[config.mk]
export PLATFORM = ihp-sg13g2
export DESIGN_NAME = cpu_lsu
export DESIGN_NICKNAME = d
export VERILOG_FILES = /design/src/rtl/cpu_lsu.sv
export SDC_FILE = /design/constraint.sdc
export NUM_CORES = 1
export LEC_CHECK = 0
export BUFFER_PORTS_ARGS = -buffer_cell sg13g2_buf_2
export CAP_MARGIN = 20
export CORE_AREA = 20 20 168 171
export DETAILED_ROUTE_END_ITERATION = 10
export DIE_AREA = 0 0 188 191
export GPL_ROUTABILITY_DRIVEN = 0
export PLACE_DENSITY_LB_ADDON = 0.1
export REMOVE_ABC_BUFFERS = 1
export SLEW_MARGIN = 20
export SYNTH_ARGS = -nofsm -noshare
export SYNTH_HDL_FRONTEND = slang
export SYNTH_SLANG_ARGS = --single-unit
export TNS_END_PERCENT = 10
[constraint.sdc]
create_clock -name clk -period 1.3 [get_ports clk]
set_clock_uncertainty 0.15 [all_clocks]
set_input_delay 0.26 -clock clk [delete_from_list [all_inputs] [get_ports clk]]
set_output_delay 0.26 -clock clk [all_outputs]
set_load 0.05 [all_outputs]
[src/rtl/cpu_lsu.sv]
`default_nettype none
// +----------------------------------------------------------------------------+
// | cpu_lsu : big-endian load/store unit, one Avalon-style transfer per request |
// | Revision: 1.0                                                              |
// +----------------------------------------------------------------------------+
module cpu_lsu #(
  parameter int unsigned MAX_WAIT_CYCLES = 0
) (
  input  logic        clk,
  input  logic        rst_n,
  input  logic        start_i,
  input  logic [5:0]  opcode_i,
  input  logic [31:0] effective_address_i,
  input  logic [31:0] store_data_i,
  output logic        busy_o,
  output logic        done_o,
  output logic        error_o,
  output logic [31:0] load_data_o,
  output logic [31:0] address_o,
  output logic        read_o,
  output logic        write_o,
  output logic [3:0]  byteenable_o,
  output logic [31:0] writedata_o,
  input  logic [31:0] readdata_i,
  input  logic        waitrequest_i
);

  localparam logic [5:0] OP_LB  = 6'h20;
  localparam logic [5:0] OP_LH  = 6'h21;
  localparam logic [5:0] OP_LW  = 6'h23;
  localparam logic [5:0] OP_LBU = 6'h24;
  localparam logic [5:0] OP_LHU = 6'h25;
  localparam logic [5:0] OP_SB  = 6'h28;
  localparam logic [5:0] OP_SH  = 6'h29;
  localparam logic [5:0] OP_SW  = 6'h2B;

  typedef enum logic [1:0] {
    IDLE  = 2'd0,
    ISSUE = 2'd1,
    DONE  = 2'd2
  } state_t;

  state_t      state_q, state_d;
  logic [31:0] address_q, address_d;
  logic [3:0]  byteenable_q, byteenable_d;
  logic [31:0] writedata_q, writedata_d;
  logic [5:0]  opcode_q, opcode_d;
  logic [1:0]  offset_q, offset_d;
  logic        read_q, read_d;
  logic        write_q, write_d;
  logic [31:0] load_data_q, load_data_d;
  logic        error_q, error_d;
  logic [31:0] wait_cnt_q, wait_cnt_d;

  // Request decode: lane mask, replicated store data, legality
  logic        req_ok;
  logic        req_load;
  logic [3:0]  req_be;
  logic [31:0] req_wdata;
  logic [1:0]  ea_off;

  assign ea_off = effective_address_i[1:0];

  always_comb begin
    req_ok    = 1'b0;
    req_load  = 1'b0;
    req_be    = 4'b0000;
    req_wdata = 32'h0;
    unique case (opcode_i)
      OP_LB, OP_LBU, OP_SB: begin
        req_ok    = 1'b1;
        req_load  = (opcode_i != OP_SB);
        req_be    = 4'b1000 >> ea_off;
        req_wdata = {4{store_data_i[7:0]}};
      end
      OP_LH, OP_LHU, OP_SH: begin
        req_ok    = ~ea_off[0];
        req_load  = (opcode_i != OP_SH);
        req_be    = ea_off[1] ? 4'b0011 : 4'b1100;
        req_wdata = {2{store_data_i[15:0]}};
      end
      OP_LW, OP_SW: begin
        req_ok    = (ea_off == 2'b00);
        req_load  = (opcode_i == OP_LW);
        req_be    = 4'b1111;
        req_wdata = store_data_i;
      end
      default: begin
        req_ok = 1'b0;
      end
    endcase
  end

  // Lane extraction from the returned word, offset 0 being the MSB lane
  logic [7:0]  rd_byte;
  logic [15:0] rd_half;
  logic [31:0] rd_ext;

  always_comb begin
    unique case (offset_q)
      2'd0:    rd_byte = readdata_i[31:24];
      2'd1:    rd_byte = readdata_i[23:16];
      2'd2:    rd_byte = readdata_i[15:8];
      default: rd_byte = readdata_i[7:0];
    endcase
    rd_half = offset_q[1] ? readdata_i[15:0] : readdata_i[31:16];
    unique case (opcode_q)
      OP_LB:   rd_ext = {{24{rd_byte[7]}}, rd_byte};
      OP_LBU:  rd_ext = {24'h0, rd_byte};
      OP_LH:   rd_ext = {{16{rd_half[15]}}, rd_half};
      OP_LHU:  rd_ext = {16'h0, rd_half};
      default: rd_ext = readdata_i;
    endcase
  end

  logic wait_expired;
  assign wait_expired = (MAX_WAIT_CYCLES != 0) &&
                        ((wait_cnt_q + 32'd1) >= MAX_WAIT_CYCLES);

  always_comb begin
    state_d      = state_q;
    address_d    = address_q;
    byteenable_d = byteenable_q;
    writedata_d  = writedata_q;
    opcode_d     = opcode_q;
    offset_d     = offset_q;
    read_d       = read_q;
    write_d      = write_q;
    load_data_d  = load_data_q;
    error_d      = error_q;
    wait_cnt_d   = wait_cnt_q;
    unique case (state_q)
      IDLE: begin
        if (start_i) begin
          if (req_ok) begin
            address_d    = {effective_address_i[31:2], 2'b00};
            byteenable_d = req_be;
            writedata_d  = req_wdata;
            opcode_d     = opcode_i;
            offset_d     = ea_off;
            read_d       = req_load;
            write_d      = ~req_load;
            error_d      = 1'b0;
            wait_cnt_d   = 32'h0;
            state_d      = ISSUE;
          end else begin
            error_d = 1'b1;
            state_d = DONE;
          end
        end
      end
      ISSUE: begin
        if (!waitrequest_i) begin
          read_d  = 1'b0;
          write_d = 1'b0;
          error_d = 1'b0;
          if (read_q) begin
            load_data_d = rd_ext;
          end
          state_d = DONE;
        end else if (wait_expired) begin
          read_d  = 1'b0;
          write_d = 1'b0;
          error_d = 1'b1;
          state_d = DONE;
        end else begin
          wait_cnt_d = wait_cnt_q + 32'd1;
        end
      end
      DONE: begin
        wait_cnt_d = 32'h0;
        state_d    = IDLE;
      end
      default: begin
        read_d  = 1'b0;
        write_d = 1'b0;
        state_d = IDLE;
      end
    endcase
  end

  always_ff @(posedge clk or negedge rst_n) begin
    if (!rst_n) begin
      state_q      <= IDLE;
      address_q    <= 32'h0;
      byteenable_q <= 4'h0;
      writedata_q  <= 32'h0;
      opcode_q     <= 6'h0;
      offset_q     <= 2'd0;
      read_q       <= 1'b0;
      write_q      <= 1'b0;
      load_data_q  <= 32'h0;
      error_q      <= 1'b0;
      wait_cnt_q   <= 32'h0;
    end else begin
      state_q      <= state_d;
      address_q    <= address_d;
      byteenable_q <= byteenable_d;
      writedata_q  <= writedata_d;
      opcode_q     <= opcode_d;
      offset_q     <= offset_d;
      read_q       <= read_d;
      write_q      <= write_d;
      load_data_q  <= load_data_d;
      error_q      <= error_d;
      wait_cnt_q   <= wait_cnt_d;
    end
  end

  assign busy_o       = (state_q != IDLE);
  assign done_o       = (state_q == DONE);
  assign error_o      = (state_q == DONE) && error_q;
  assign load_data_o  = load_data_q;
  assign address_o    = address_q;
  assign read_o       = read_q;
  assign write_o      = write_q;
  assign byteenable_o = byteenable_q;
  assign writedata_o  = writedata_q;

endmodule
`default_nettype wire

==> flow_summary.yaml <==
status:
  status: "finished with violations"
  violations: "max-fanout violations, negative setup slack"
floorplan:
  tap_cells: 0
  die_x_um: 188
  initial_core_util_pct: 46.3
  core_sq_mm: 0.0218
  ioPinCount: 211
  fp.dieArea_sq_mm: 0.0359
  dieHeight_um: 191
  row_count: 39
power:
  p_per_area_mw_per_mm2: 853
  p_leak_uw: 0.599
  p_total_uw: 12000
  vdd_drop_max_uv: 16000
critical_path:
  cpPeakStageDelay_ps: 200
  crit_fanout: 8
  required_ps: 1320
  cp.arrival_ps: 1360
  crit_type: "input pin to register"
  cp_cell_sequence: "buf_2 > nor2b_1 > nand4_1 > a221oi_1 > buf_2 > buf_8 > buf_8 > mux2_1"
  critPathCaptureType: "register"
  cp_slowest_cell: "a221oi_1"
  worstSetupStartpointType: "input pin"
timing:
  rsz0062_at_grt: "true"
  finalSetupViolations: 32
  drv_fanout: 1
  fin_crit_sh_pct: 102
  clock.fmax_mhz: 751
  finalHoldViolCount: 0
  worst_slew_pin_slew_ps: 239
  setup_ws_ps: -31.3
  max_slew_margin_pct: 90.5
  fin_crit_ps: 1330
  fin_setup_tns_ps: -413
  slew_violations: 0
logic_synthesis:
  ys_seq_area_share_pct: 53.9
  syn-instance-count: 526
  synth-seq-cells: 111
  ys_warn_count: 1
  synth_area_per_cell_sq_um: 19.2
  synth_cell_types: 34
  syn-cell-area_sq_mm: 0.0101
global_route:
  grt_pass1_vias: 5343
  grt_pass1_wl_mm: 38.2
  antenna_found_initial: 0
  grt_max_degree: 17
  grt_overflow: 0
  grtUsageTotal_pct: 9.43
clock_tree:
  root_buffer: "buf_8"
  clk_latency_ps: 300
  clk_path_buf_depth: 2
  cts_tree: "done"
  cts_buffers: 17
  clk_pin_slew_worst_paths_ps: 30
  clock_sinks: 111
  htreeDepth: 4
routing:
  ant_nets: 0
  vias_per_cell: 5.82
  drtPass1Iterations: 4
  via_count: 5036
  drc: 0
  wl_per_cell_um: 29.9
  wirelength_mm: 25.9
  drt_iter0_drc: 325
job:
  cap_violations: 0
place:
  port_buffers: 208
  dp_hpwl_mm: 20.6
  post-place-ws_ps: -343
hold_path:
  hold_class: "input pin to register"
final_layout:
  synthToLayoutAreaGrowth_pct: 40.0
  fin_util_pct: 64.8
  n_antenna_cell: 0
  drive_gt1_share_pct: 36.3
  layout.nets: 973
-- cell type report --
cell class              count  area (sq um)
inverters                  26           142
clock inverters             1          5.44
repair buffers            362          3830
multi-input cells         347          3940
clock buffers              17           749
fillers                  1080          7670
flip-flops and latches    111          5440
tie cells                   2          14.5
-- synthesized netlist by cell type --
cell	n	area [sq um]
dfrbpq_1	111	5440
a21oi_1	57	517
a22oi_1	45	488
mux2_1	41	744
nor2_1	37	269
nand2_1	35	254
inv_1	26	142
nand2b_1	24	218
a21oi_2	18	261
buf_1	17	123
o21ai_1	14	127
and2_1	12	109
buf_2	10	90.7
nand3_1	10	90.7
and3_1	9	114
buf_8	9	212
mux4_1	8	305
nor2b_1	8	72.6
nor2_2	5	54.4
nor3_1	5	45.4
buf_16	3	136
nand3b_1	3	38.1
a21o_1	2	25.4
a221oi_1	2	29.0
buf_4	2	29.0
nand4_1	2	21.8
nor2b_2	2	25.4
nor4_1	2	21.8
or2_1	2	18.1
nand2_2	1	10.9
nand2b_2	1	14.5
nor4_2	1	21.8
or4_1	1	14.5
tielo	1	7.26
-- worst paths after layout --
check / depth (start not counted) / slack (ps) / start / endpoint
max in group asynchronous: 3 / 530 / rst_n / address_o[21]$_DFFE_PN0P_
setup reg to reg: 7 / 20 / state_q[1]$_DFFE_PN0P_ / load_data_o[25]$_DFFE_PN0P_
setup / recovery: 8 / -30 / opcode_i[0] / address_o[25]$_DFFE_PN0P_
hold reg to reg: 1 / 140 / opcode_q[4]$_DFFE_PN0P_ / opcode_q[4]$_DFFE_PN0P_
min in group asynchronous: 1 / 110 / rst_n / address_o[12]$_DFFE_PN0P_
hold / removal: 2 / 10 / effective_address_i[26] / address_o[26]$_DFFE_PN0P_
-- per-layer routing --
layer / track usage (%) / wire length, um
Metal2: 23.7 / 13700
Metal3: 15.0 / 11500
Metal4: 0.0379 / 698
Metal5: 0 / 0
-- logic make-up (layout without fill, tap and decap cells) --
logic type	after synthesis	count (layout)	synth area share (%)
and+or+nand+nor	160	160	14.0
AOI/OAI and AO/OA	138	138	14.4
other	1	2	0.0719
muxes	49	49	10.4
buffers and inverters	67	406	7.27
DFF	111	111	53.9
-- flip-flops by register name, indices dropped and copies added (netlist names) --
name          flops
writedata_o      32
error_q           1
read_o            1
opcode_q          6
load_data_o      32
byteenable_o      4
write_o           1
state_q           2
address_o        30
offset_q          2
-- per-stage QoR --
stage	std cells	hold WS, ps	area (sq um)
floorplan	486	116	9510
global placement	806	134	12600
detailed placement	806	142	12600
CTS	856	1.70	13900
global route	866	2.35	14100
finish	866	13.1	14100
-- layout by cell type (no fill, tap or decap), types with 27 or more instances in the layout --
cell type      count
mux2_1            41
dfrbpq_1         109
nand2_1           34
buf_1             72
buf_2            231
inv_1             27
nor2_1            33
a22oi_1           45
a21oi_1           56
dlygate4sd3_1     30
-- report_power, final --
| part | internal (uW) | total, uW | switching [uW] |
|---|---|---|---|
| combinational | 1190 | 3290 | 2100 |
| clock | 1840 | 2820 | 973 |
| sequential | 5620 | 5930 | 315 |
| total | 8660 | 12000 | 3390 |
-- critical path: cells and delay by family --
kind                   cells  cell delay (ps)
AO/OA/AOI/OAI              1              200
buffers and inverters      4              430
AND/OR/NAND/NOR            2              290
multiplexers               1              160
-- timing repair --
| item | 4_1_cts | 5_1_grt |
|---|---|---|
| hold buffers | 29 | 1 |
| setup buffers | 3 | 9 |
| pin swaps | 2 | 4 |
| setup endpoints to repair | 37 | 98 |
| resized for setup | 7 | 24 |
| endpoints found under the hold margin | 29 | 1 |
Power figures use the tool's default switching activity.
